<file path="src/rtl/sum_n_accumulator_pkg.sv">
`default_nettype none
//============================================================================
// Module   : sum_n_accumulator_pkg
// Purpose  : Shared state encoding and default widths for the sum-of-1..N
//            accumulator and its down counter.
// Revision : 1.0  initial release
//============================================================================
package sum_n_accumulator_pkg;

  // Default operand width and accumulator width (7 bits hold 15*16/2 = 120).
  localparam int N_WIDTH_DEF   = 4;
  localparam int SUM_WIDTH_DEF = 7;

  // Control states of the accumulator.
  typedef enum logic [1:0] {
    IDLE = 2'd0,
    RUN  = 2'd1,
    DONE = 2'd2
  } state_e;

endpackage
`default_nettype wire

</file>
<file path="src/rtl/sum_n_down_counter.sv">
`default_nettype none
//============================================================================
// Module   : sum_n_down_counter
// Purpose  : Loadable down counter that saturates at zero, with a zero flag.
//            Load has priority over enable.
// Revision : 1.0  initial release
//============================================================================
module sum_n_down_counter
  import sum_n_accumulator_pkg::*;
#(
  parameter int WIDTH = N_WIDTH_DEF
) (
  input  logic             clk,
  input  logic             rst_n,
  input  logic             load,
  input  logic             enable,
  input  logic [WIDTH-1:0] load_value,
  output logic [WIDTH-1:0] value,
  output logic             zero
);

  logic [WIDTH-1:0] value_q;
  logic [WIDTH-1:0] value_d;

  // Next count: load wins, otherwise decrement only while non-zero.
  always_comb begin
    value_d = value_q;
    if (load) begin
      value_d = load_value;
    end else if (enable && (value_q != '0)) begin
      value_d = value_q - 1'b1;
    end
  end

  // Counter register, cleared asynchronously.
  always_ff @(posedge clk or negedge rst_n) begin
    if (!rst_n) begin
      value_q <= '0;
    end else begin
      value_q <= value_d;
    end
  end

  assign value = value_q;
  assign zero  = (value_q == '0);

endmodule
`default_nettype wire

</file>
<file path="src/rtl/sum_n_accumulator.sv">
`default_nettype none
//============================================================================
// Module   : sum_n_accumulator
// Purpose  : Sums the integers 1..N. A down counter walks N..1 while the
//            running sum adds each count value; result held until next start.
// Revision : 1.0  initial release
//============================================================================
module sum_n_accumulator
  import sum_n_accumulator_pkg::*;
#(
  parameter int N_WIDTH   = N_WIDTH_DEF,
  parameter int SUM_WIDTH = SUM_WIDTH_DEF
) (
  input  logic                 clk,
  input  logic                 rst_n,
  input  logic                 start,
  input  logic [N_WIDTH-1:0]   n,
  output logic [SUM_WIDTH-1:0] sum,
  output logic [N_WIDTH-1:0]   count,
  output logic                 carry,
  output logic                 busy,
  output logic                 done
);

  state_e               state_q, state_d;
  logic [SUM_WIDTH-1:0] sum_q, sum_d;
  logic                 carry_q, carry_d;

  logic                 cnt_load;
  logic                 cnt_enable;
  logic [N_WIDTH-1:0]   count_w;
  logic                 count_zero_w;
  logic [SUM_WIDTH:0]   add_w;

  sum_n_down_counter #(
    .WIDTH (N_WIDTH)
  ) u_counter (
    .clk        (clk),
    .rst_n      (rst_n),
    .load       (cnt_load),
    .enable     (cnt_enable),
    .load_value (n),
    .value      (count_w),
    .zero       (count_zero_w)
  );

  // Next state, counter control and accumulator update; the adder's top bit is the carry-out.
  always_comb begin
    state_d    = state_q;
    sum_d      = sum_q;
    carry_d    = carry_q;
    cnt_load   = 1'b0;
    cnt_enable = 1'b0;
    add_w      = {1'b0, sum_q} + (SUM_WIDTH+1)'(count_w);
    case (state_q)
      IDLE: begin
        if (start) begin
          cnt_load = 1'b1;
          sum_d    = '0;
          carry_d  = 1'b0;
          state_d  = RUN;
        end
      end
      RUN: begin
        if (count_zero_w) begin
          state_d = DONE;
        end else begin
          cnt_enable = 1'b1;
          sum_d      = add_w[SUM_WIDTH-1:0];
          carry_d    = carry_q | add_w[SUM_WIDTH];
        end
      end
      DONE: begin
        state_d = IDLE;
      end
      default: begin
        state_d = IDLE;
      end
    endcase
  end

  // State, sum and sticky carry registers, cleared asynchronously.
  always_ff @(posedge clk or negedge rst_n) begin
    if (!rst_n) begin
      state_q <= IDLE;
      sum_q   <= '0;
      carry_q <= 1'b0;
    end else begin
      state_q <= state_d;
      sum_q   <= sum_d;
      carry_q <= carry_d;
    end
  end

  assign sum   = sum_q;
  assign count = count_w;
  assign carry = carry_q;
  assign busy  = (state_q == RUN);
  assign done  = (state_q == DONE);

endmodule
`default_nettype wire

</file>
<file path="config.mk">
export PLATFORM = asap7
export DESIGN_NAME = sum_n_accumulator
export DESIGN_NICKNAME = d
export VERILOG_FILES = /design/src/rtl/sum_n_accumulator_pkg.sv /design/src/rtl/sum_n_down_counter.sv /design/src/rtl/sum_n_accumulator.sv
export SDC_FILE = /design/constraint.sdc
export NUM_CORES = 1
export LEC_CHECK = 0
export BUFFER_PORTS_ARGS = -buffer_cell BUFx4_ASAP7_75t_R
export CAP_MARGIN = 20
export CORE_MARGIN = 1
export CORE_UTILIZATION = 40
export CORNER = TC
export CTS_BUF_LIST = BUFx16f_ASAP7_75t_R
export DETAILED_ROUTE_END_ITERATION = 7
export GPL_ROUTABILITY_DRIVEN = 0
export PLACE_DENSITY_LB_ADDON = 0.1
export SYNTH_ARGS = -nofsm -noshare
export SYNTH_HDL_FRONTEND = slang
export SYNTH_SLANG_ARGS = --single-unit
</file>
<file path="constraint.sdc">
# times in ps, capacitances in fF
create_clock -name clk -period 320 [get_ports clk]
set_clock_uncertainty 10 [all_clocks]
set_input_delay 80 -clock clk [delete_from_list [all_inputs] [get_ports clk]]
set_output_delay 80 -clock clk [all_outputs]
set_load 1 [all_outputs]
</file>
==> results of run 1 <==
## final timing paths
kind                       cells past startpoint               start            endpoint
setup / recovery                               7  u_counter.value[1]              sum[6]
hold / removal                                 1               rst_n  u_counter.value[0]
setup reg to reg                               7  u_counter.value[1]              sum[6]
hold reg to reg                                1               carry               carry
max in group asynchronous                      1               rst_n              sum[0]
min in group clk                               1               carry               carry
## final cells by class
type,instances,area (um2)
clock buffer,3,0.962
sequential,14,5.31
inverter,15,0.656
tie,14,0.612
tap,40,1.17
fill,165,12.7
clock inverter,1,0.0583
timing repair buffer,25,2.48
multi-input combinational,51,5.83
## cells in the mapped netlist
cell type / n
AND2x2: 4
AND2x4: 1
AND3x1: 8
AND4x2: 1
AO21x1: 6
AO22x1: 1
AOI211x1: 1
AOI22x1: 1
BUFx2: 2
BUFx6f: 3
DFFASRHQNx1: 14
FAx1: 1
INVx1: 15
MAJx2: 2
NAND2x1: 1
NAND2x2: 1
NOR2x1: 1
NOR3x1: 1
OA211x2: 1
OA22x2: 2
OAI21x1: 4
OAI22x1: 1
OR3x1: 5
OR4x1: 2
OR5x1: 1
TIEHIx1: 1
XNOR2x1: 1
XNOR2x2: 4
## power by group through the flow
stage | combinational [mW] | sequential, mW | clock [mW]
2_1_floorplan | 0.203 | 0.0973 | 0
3_3_place_gp | 0.247 | 0.102 | 0
3_5_place_dp | 0.250 | 0.102 | 0
4_1_cts | 0.251 | 0.101 | 0.0899
5_1_grt | 0.261 | 0.103 | 0.0909
6_report | 0.250 | 0.101 | 0.0889
## worst max-delay path, stage by stage, from the launching register on
cell and delay, ps:
DFFASRHQNx1 60, INVx1 26, FAx1 33, MAJx2 36, MAJx2 31, OR4x1 51
XNOR2x1 18, AND2x4 21
## cells by family (layout without fill, tap and decap cells)
kind of cell,Yosys count,in the layout,share of synthesized area
DFF,14,14,0.427
buffers and inverters,20,44,0.0998
other,1,14,0.00352
and+or+nand+nor,26,26,0.205
xor gates and xnor gates,5,5,0.0657
AOI/OAI and AO/OA,17,17,0.161
adders and majority gates,3,3,0.0376
## layout by cell type, fill, tap and decap left out, types with 3 or more instances in the layout
cell and count:
DFFASRHQNx1 14, AO21x1 6, OR3x1 5, INVx1 15, XNOR2x2 4, AND2x2 4, BUFx16f 3, BUFx3 5
OAI21x1 4, TIEHIx1 14, BUFx4 20, AND3x1 8
## sequential cells by signal, summed over array words and instances, names as in the netlist
| name | count |
|---|---|
| u_counter.value | 4 |
| carry | 1 |
| state_q | 2 |
| sum | 7 |
## per-layer routing
metal,up-vias,track usage,part of all wire
M3,55,0.110,0.49
M7,-,0,0
M1,341,-,-
M4,20,0.0171,0.078
M2,492,0.118,0.38
M5,0,0.0233,0.045
M6,0,0,0
==> results.md, run 1 <==
* Status: completed
* GRT overflow at 0
* Flop-to-flop setup slack at approximately 15 ps
* Mapped Area at 12.4 um2
* Via count at 908
* Yosys reg bits at 14
* Drt first-iter violations at 4
* Cell area power density at 25700 nW/um2
* Max VDD drop at 12.0 mV
* Area of placed instances at 16.1 um2
* Fin. Hold Viols at 0
* Internal at 0.280 mW
* CP arrival at 313 ps
* Vias in the first global route at 919
* Synth unique cells at 28
* Pins Over Slew Limit at 0
* Max-Cap Viols at 0
* Final Core Density at 0.574
* Finished Layout Cells at 163
* Final total power at 0.440 mW
* Share of layout cells above drive strength 1 at 0.366
* Fin nets at roughly 130
* Core Box Area at 29.7 um2
* Synth top area cells: DFFASRHQNx1, AND3x1, INVx1
* Sequential power share at 0.230
* Number of placement rows at 20
* Largest net degree at the start of global routing at 15
* Antenna Cells at 0
* TritonCTS clock tree: built
* Number of warnings issued by yosys at 1
* Mapped Cells at 86
* Final period util at 0.954
* Post-synth top area share at 0.427
* Mean area per synthesized cell at 0.144 um2
* Setup Viol. Count Final at 0
* Fin crit period at 305 ps
* DIE AREA at roughly 57 um2
* DRC Markers at 0
* Worst-Skew Late Latency at 36 ps
* Pre-CTS setup slack at about 18 ps
* M4 routed WL at 19 um
* Sequential area share after synthesis at 0.427
* IO Pins at 21
* Post-CTS resize count at 0
* Clock Path Buffers at 2
* Wire per inst at approximately 1.5 um
* Comb pwr share at 0.568
* Final setup margin at 14.7 ps
* Critical Path RT at 328 ps
* Crit. End Element: flop
* Global Route Usage Sum at 0.0549
* Clock slew at reported path FFs at approximately 9 ps
* Element type at the critical path start: flop
* Area growth, synth to finish at 37.4%
* RSZ-0062 raised after global routing: no
* H-tree levels at 1
* Vias per cell at 5.57
* Hold_ws at 39.3 ps
* Actual slew at the worst max-slew pin at 86.6 ps
* Placed Cells at about 160
* I/O Buffers at 20
* CP max FO at 3
* Clock power frac at 0.202
* Leading area contributor after synthesis: DFFASRHQNx1
* Clock buffer count from CTS at 3
* First-pass GRT wire length at 401 um
* Drt pass-1 iters at 2
* F_max at 3270 MHz
* Post-CTS Setup Inserts at 0
* Pleak at between 10 and 15 nW
* Sw Share at 0.362
* # clock sinks at 14
* Hpwl dp at ~190 um
* Post-route ant nets at 0
* Post-CTS Hold Buffers at 0
* Max-slew headroom at 0.730
* Min-delay worst type: primary input to async pin
* Final Instance Area at 17.1 um2
* Die height at 7.57 um
* Setup_tns at 0 ps
* DRT M2 WL at roughly 92 um
* M3 wire len at 121 um
* Final wirelength at ~250 um
* Starting density of the core at 0.418
* Die Wd at 7.57 um
* CP Class: flop to flop
* Sw power at 0.159 mW
* CTS root buf: BUFx16f
Note: power is estimated with default switching activity, not from simulation.
==> run 2, diff against run 1 <==
--- a/config.mk
+++ b/config.mk
@@ -13,6 +13,7 @@
 export CTS_BUF_LIST = BUFx16f_ASAP7_75t_R
 export DETAILED_ROUTE_END_ITERATION = 7
 export GPL_ROUTABILITY_DRIVEN = 0
+export MAX_ROUTING_LAYER = M5
 export PLACE_DENSITY_LB_ADDON = 0.1
 export SYNTH_ARGS = -nofsm -noshare
 export SYNTH_HDL_FRONTEND = slang
==> run 2 against run 1 <==
Sequential power is essentially flat; power shrank 0.31%; global-route usage up 1.6 points; worst hold slack hardly changed; die area stayed put; clock power barely moved; critical path depth is the same; non-clock buffer count unchanged; core utilization is the same; design area stayed put.
==> results.md, run 2 (synthesis gave the netlist of run 1 again) <==
* Status: completed
* Largest net degree at the start of global routing at 15 (unchanged)
* Area of placed instances at 16.1 um2 (unchanged)
* Cell area power density at 25700 nW/um2 (-0.31%)
* Pins Over Slew Limit at 0 (unchanged)
* M3 wire len at 110 um (-9.1%)
* Most frequent cells in the layout: BUFx4, INVx1, DFFASRHQNx1, TIEHIx1, AND3x1
* Worst r2r dst: sum[6]
* Die height at 7.57 um (unchanged)
* Vias in the first global route at 860 (-6.4%)
* Crit path from: u_counter.value[1]
* DRC Markers at 0 (unchanged)
* Area growth, synth to finish at 37.4% (unchanged)
* Flop-to-flop setup slack at 16 ps (+2 ps)
* F_max at 3290 MHz (+0.50%)
* Pre-CTS setup slack at 19.9 ps (+2.12 ps)
* Post-CTS resize count at 0 (unchanged)
* I/O Buffers at 20 (unchanged)
* Clock Path Buffers at 2 (unchanged)
* Crit. End Element: flop
* CTS root buf: BUFx16f
* Fill count at 168 (+1.8%)
* Placed Cells at 159 (unchanged)
* RSZ-0062 raised after global routing: no
* Max-Cap Viols at 0 (unchanged)
* Clock slew at reported path FFs at 9 ps (about the same)
* Die Wd at 7.57 um (unchanged)
* Slowest cell delay on critical path at 59 ps (about the same)
* Vias per cell at 5.38 (-3.4%)
* Fin crit period at 304 ps (-1.53 ps)
* Register area at 5.31 um2 (unchanged)
* Drt pass-1 iters at 2 (unchanged)
* # clock sinks at 14 (unchanged)
* Max VDD drop at 11.5 mV (-3.8%)
* Final period util at 0.949 (-0.00478)
* Fin. Hold Viols at 0 (unchanged)
* Max-slew headroom at 0.734 (+0.00469)
* Post-route ant nets at 0 (unchanged)
* Post-CTS Hold Buffers at 0 (unchanged)
* Core Box Area at 29.7 um2 (unchanged)
* CP arrival at 312 ps (about the same)
* Global Route Usage Sum at 0.0704 (+0.0156)
* Final wirelength at 234 um (-4.5%)
* Reg2reg start: u_counter.value[1]
* DIE AREA at 57.3 um2 (unchanged)
* Min-delay worst type: primary input to async pin
* Number of placement rows at 20 (unchanged)
* Critical Path RT at 328 ps (about the same)
* Antenna Cells at 0 (unchanged)
* Critical path buffers and inverters at 1 (unchanged)
* Finished Layout Cells at 163 (unchanged)
* GRT overflow at 0 (unchanged)
* Fin nets at 132 (unchanged)
* DRT M2 WL at 96 um (+4.3%)
* Worst-Skew Late Latency at 36 ps (about the same)
* TritonCTS clock tree: built
* Setup Viol. Count Final at 0 (unchanged)
* IO Pins at 21 (unchanged)
* H-tree levels at 1 (unchanged)
* Pleak at 12.5 nW (unchanged)
* Wire per inst at 1.44 um (-4.5%)
* CP Class: flop to flop
* Drt first-iter violations at 4 (unchanged)
* Via count at 877 (-3.4%)
* Clock buffer count from CTS at 3 (unchanged)
* Final Instance Area at 17.1 um2 (unchanged)
* Most common cell after layout, fill and taps aside: BUFx4
* Number of flip-flops in the largest register at 7 (unchanged)
* Delay-heaviest family, CP: adder cells
* Levels on crit path at 7 (unchanged)
* Hpwl dp at 181 um (-3.6%)
* M4 routed WL at 12 um (-37%)
* Worst Reg-to-Reg Cells at 7 (unchanged)
* Actual slew at the worst max-slew pin at 85.1 ps (-1.50 ps)
* Final setup margin at 16.2 ps (+1.53 ps)
* Crit-path cells: INVx1 > FAx1 > MAJx2 > MAJx2 > OR4x1 > XNOR2x1 > AND2x4
* Most common cell on crit path: MAJx2
* First-pass GRT wire length at 380 um (-5.2%)
* Crit-path slowest cell: DFFASRHQNx1
* CP max FO at 3 (unchanged)
* Multi-input gate area at 5.83 um2 (unchanged)
* Starting density of the core at 0.418 (unchanged)
* Setup_tns at 0 ps (unchanged)
* Post-CTS Setup Inserts at 0 (unchanged)
* Element type at the critical path start: flop
* Share of layout cells above drive strength 1 at 0.366 (unchanged)
[run 2: cell counts in the layout (fill, tap and decap cells not counted)]
Identical to the previous run, type by type.
[run 2: worst reg2reg max path, stage by stage, from the launching register on]
cell and delay (ps):
DFFASRHQNx1 59, INVx1 26, FAx1 34, MAJx2 36, MAJx2 31, OR4x1 51, XNOR2x1 18, AND2x4 21
[run 2: power breakdown]
part / total (mW) / switching [mW] / internal, mW
combinational: 0.249 / 0.112 / 0.136
clock: 0.0890 / 0.0235 / 0.0655
sequential: 0.100 / 0.0221 / 0.0783
[run 2: worst max-delay path by stage]
stage / end / slack (ps)
after detailed placement: sum[6] / 20
after floorplan: sum[6] / 4
after global placement: sum[6] / 22
after global routing: sum[6] / 6
after CTS: sum[6] / 16
final: sum[6] / 16
[run 2: layout make-up]
type,count,area share
clock buffer,3,0.0564
clock inverter,1,0.00342
inverter,15,0.0384
multi-input combinational,51,0.342
sequential,14,0.311
tap,40,0.0683
tie,14,0.0359
timing repair buffer,25,0.145
[run 2: per-layer routing]
metal,up-vias,GRT usage,part of all wire
M1,342,-,-
M2,473,0.115,0.41
M3,44,0.101,0.47
M4,18,0.0164,0.051
M5,0,0.0357,0.060
M6,0,-,0
M7,-,-,0
[run 2: metrics by stage]
step | util | hold slack, ps | power [mW]
finish | 0.574 | 39.3 | 0.438
global route | 0.574 | 40.5 | 0.454
CTS | 0.574 | 39.3 | 0.440
detailed placement | 0.540 | 48.1 | 0.350
global placement | 0.540 | 47.7 | 0.349
floorplan | - | 45.4 | 0.300
==> run 3, diff against run 2 <==
--- a/config.mk
+++ b/config.mk
@@ -14,7 +14,7 @@
 export DETAILED_ROUTE_END_ITERATION = 7
 export GPL_ROUTABILITY_DRIVEN = 0
 export MAX_ROUTING_LAYER = M5
-export PLACE_DENSITY_LB_ADDON = 0.1
+export PLACE_DENSITY = 0.71
 export SYNTH_ARGS = -nofsm -noshare
 export SYNTH_HDL_FRONTEND = slang
 export SYNTH_SLANG_ARGS = --single-unit
==> run 3 against run 2 <==
Sequential share of layout area increased by 0.27 points; register-to-register slack got worse by 2 ps; worst hold slack improved by 1.0 ps; final cell count decreased by 1.2%; non-clock buffer count decreased by 1; clock power decreased by 3.6%; wire length increased by 2.6%; first-iteration DRC count increased to 3.0 times the previous value; largest cell class unchanged; largest power group unchanged; highest routed layer unchanged.
==> results.md, run 3 (synthesis gave the netlist of run 1 again) <==
* Status: completed
* Number of flip-flops in the largest register at 7 (unchanged)
* Wire per inst at 1.49 um (+3.8%)
* Setup Viol. Count Final at 0 (unchanged)
* Cell area power density at 25600 nW/um2 (-0.42%)
* Reg2reg start: u_counter.value[1]
* Setup_tns at 0 ps (unchanged)
* Min-delay worst type: primary input to async pin
* Drt pass-1 iters at 2 (unchanged)
* RSZ-0062 raised after global routing: no
* Core Box Area at 29.7 um2 (unchanged)
* Sw Share at 0.359 (-0.00128)
* Crit path from: u_counter.value[1]
* Most frequent cells in the layout: BUFx4, INVx1, DFFASRHQNx1, TIEHIx1, AND3x1
* Flop-to-flop setup slack at 14 ps (-2 ps)
* Hpwl dp at 185 um (+2.5%)
* Critical Path RT at 328 ps (about the same)
* First-pass GRT wire length at 411 um (+8.2%)
* GRT overflow at 0 (unchanged)
* Post-CTS Hold Buffers at 0 (unchanged)
* DRC Markers at 0 (unchanged)
* CTS root buf: BUFx16f
* Fin nets at 131 (-0.76%)
* Sw power at 0.155 mW (-1.6%)
* I/O Buffers at 20 (unchanged)
* Vias in the first global route at 914 (+6.3%)
* Max VDD drop at 10.8 mV (-6.7%)
* Post-CTS resize count at 0 (unchanged)
* Die Wd at 7.57 um (unchanged)
* IO Pins at 21 (unchanged)
* Crit-path slowest cell: DFFASRHQNx1
* Clock slew at reported path FFs at 8 ps (about the same)
* Antenna Cells at 0 (unchanged)
* Number of placement rows at 20 (unchanged)
* Final wirelength at 240 um (+2.6%)
* Clock buffer count from CTS at 3 (unchanged)
* Hold_ws at 40.4 ps (+1.05 ps)
* Max-Cap Viols at 0 (unchanged)
* CP Class: flop to flop
* Element type at the critical path start: flop
* Comb pwr share at 0.560 (-0.007)
* Area growth, synth to finish at 36.3%
* Post-route ant nets at 0 (unchanged)
* Max-slew headroom at 0.733 (-0.00105)
* Final period util at 0.956 (+0.00618)
* Crit-path cells: INVx1 > FAx1 > MAJx2 > MAJx2 > OR4x1 > XNOR2x1 > AND2x4
* Sequential power share at 0.242 (+0.013)
* Internal at 0.277 mW (-1.1%)
* Drt first-iter violations at 12 (+8)
* # clock sinks at 14 (unchanged)
* Worst-Skew Late Latency at 35 ps (about the same)
* Fin. Hold Viols at 0 (unchanged)
* Placed Cells at 158 (-0.63%)
* Pins Over Slew Limit at 0 (unchanged)
* Global Route Usage Sum at 0.0735 (+0.00305)
* Most common cell after layout, fill and taps aside: BUFx4
* Clock Path Buffers at 2 (unchanged)
* Actual slew at the worst max-slew pin at 85.4 ps (+0.337 ps)
* Clock power frac at 0.198 (-0.005)
* Via count at 892 (+1.7%)
* H-tree levels at 1 (unchanged)
* Largest net degree at the start of global routing at 15 (unchanged)
* Starting density of the core at 0.418 (unchanged)
* Finished Layout Cells at 161 (-1.2%)
* Crit. End Element: flop
* Pleak at 12.3 nW (-1.3%)
* Most common cell on crit path: MAJx2
* CP arrival at 314 ps (+2 ps)
* Post-CTS Setup Inserts at 0 (unchanged)
* Die height at 7.57 um (unchanged)
* Slowest cell delay on critical path at 60 ps (about the same)
* TritonCTS clock tree: built
* Vias per cell at 5.54 (+3.0%)
* F_max at 3270 MHz (-0.65%)
* CP max FO at 3 (unchanged)
* Share of layout cells above drive strength 1 at 0.355 (-0.0105)
* DIE AREA at 57.3 um2 (unchanged)
* Fin crit period at 306 ps (+1.98 ps)
-- run 3: worst max-delay path: cells and delay by family (launching register included) --
kind | cells | cell delay, ps
flops | 1 | 60
fa+ha+maj | 3 | 101
xor+xnor | 1 | 18
buf+inv | 1 | 26
simple gates | 2 | 72
-- run 3: area by class of cell --
cell class                 instances  area, um2
multi-input combinational         51       5.83
timing repair buffer              24       2.39
sequential                        14       5.31
inverter                          15      0.656
tie                               14      0.612
tap                               40       1.17
fill                             161       12.8
clock buffer                       3      0.962
-- run 3: path summary, 6_finish.rpt --
check	cells after the start	to
worst min-delay path	1	sum[2]
worst max-delay path	7	sum[6]
min in group clk	1	carry
worst max register to register	7	sum[6]
max in group asynchronous	1	u_counter.value[3]
worst min register to register	1	carry
-- run 3: power by group through the flow --
stage | Clock (mW) | Combinational, mW | Sequential (mW)
floorplan | 0 | 0.203 | 0.0973
global placement | 0 | 0.241 | 0.104
detailed placement | 0 | 0.242 | 0.105
CTS | 0.0869 | 0.244 | 0.105
global route | 0.0885 | 0.254 | 0.107
finish | 0.0858 | 0.242 | 0.105
-- run 3: metrics by stage --
stage	setup WS, ps	cell area, um2	power, mW	utilization
6_report	14.2	16.9	0.433	0.569
5_1_grt	5.14	16.9	0.449	0.569
4_1_cts	13.8	16.9	0.436	0.569
3_5_place_dp	15.3	16.0	0.348	0.537
3_3_place_gp	24.1	16.0	0.345	0.537
2_1_floorplan	3.50	13.0	0.300	-
-- run 3: per-layer routing --
layer	global-route usage	share of wire	wire length, um	vias to the layer above
M1	-	-	-	338
M2	0.121	0.38	92	498
M3	0.110	0.49	118	45
M4	0.0235	0.088	21	11
M5	0.0226	0.033	8	0
M6	-	0	0	0
M7	-	0	0	-
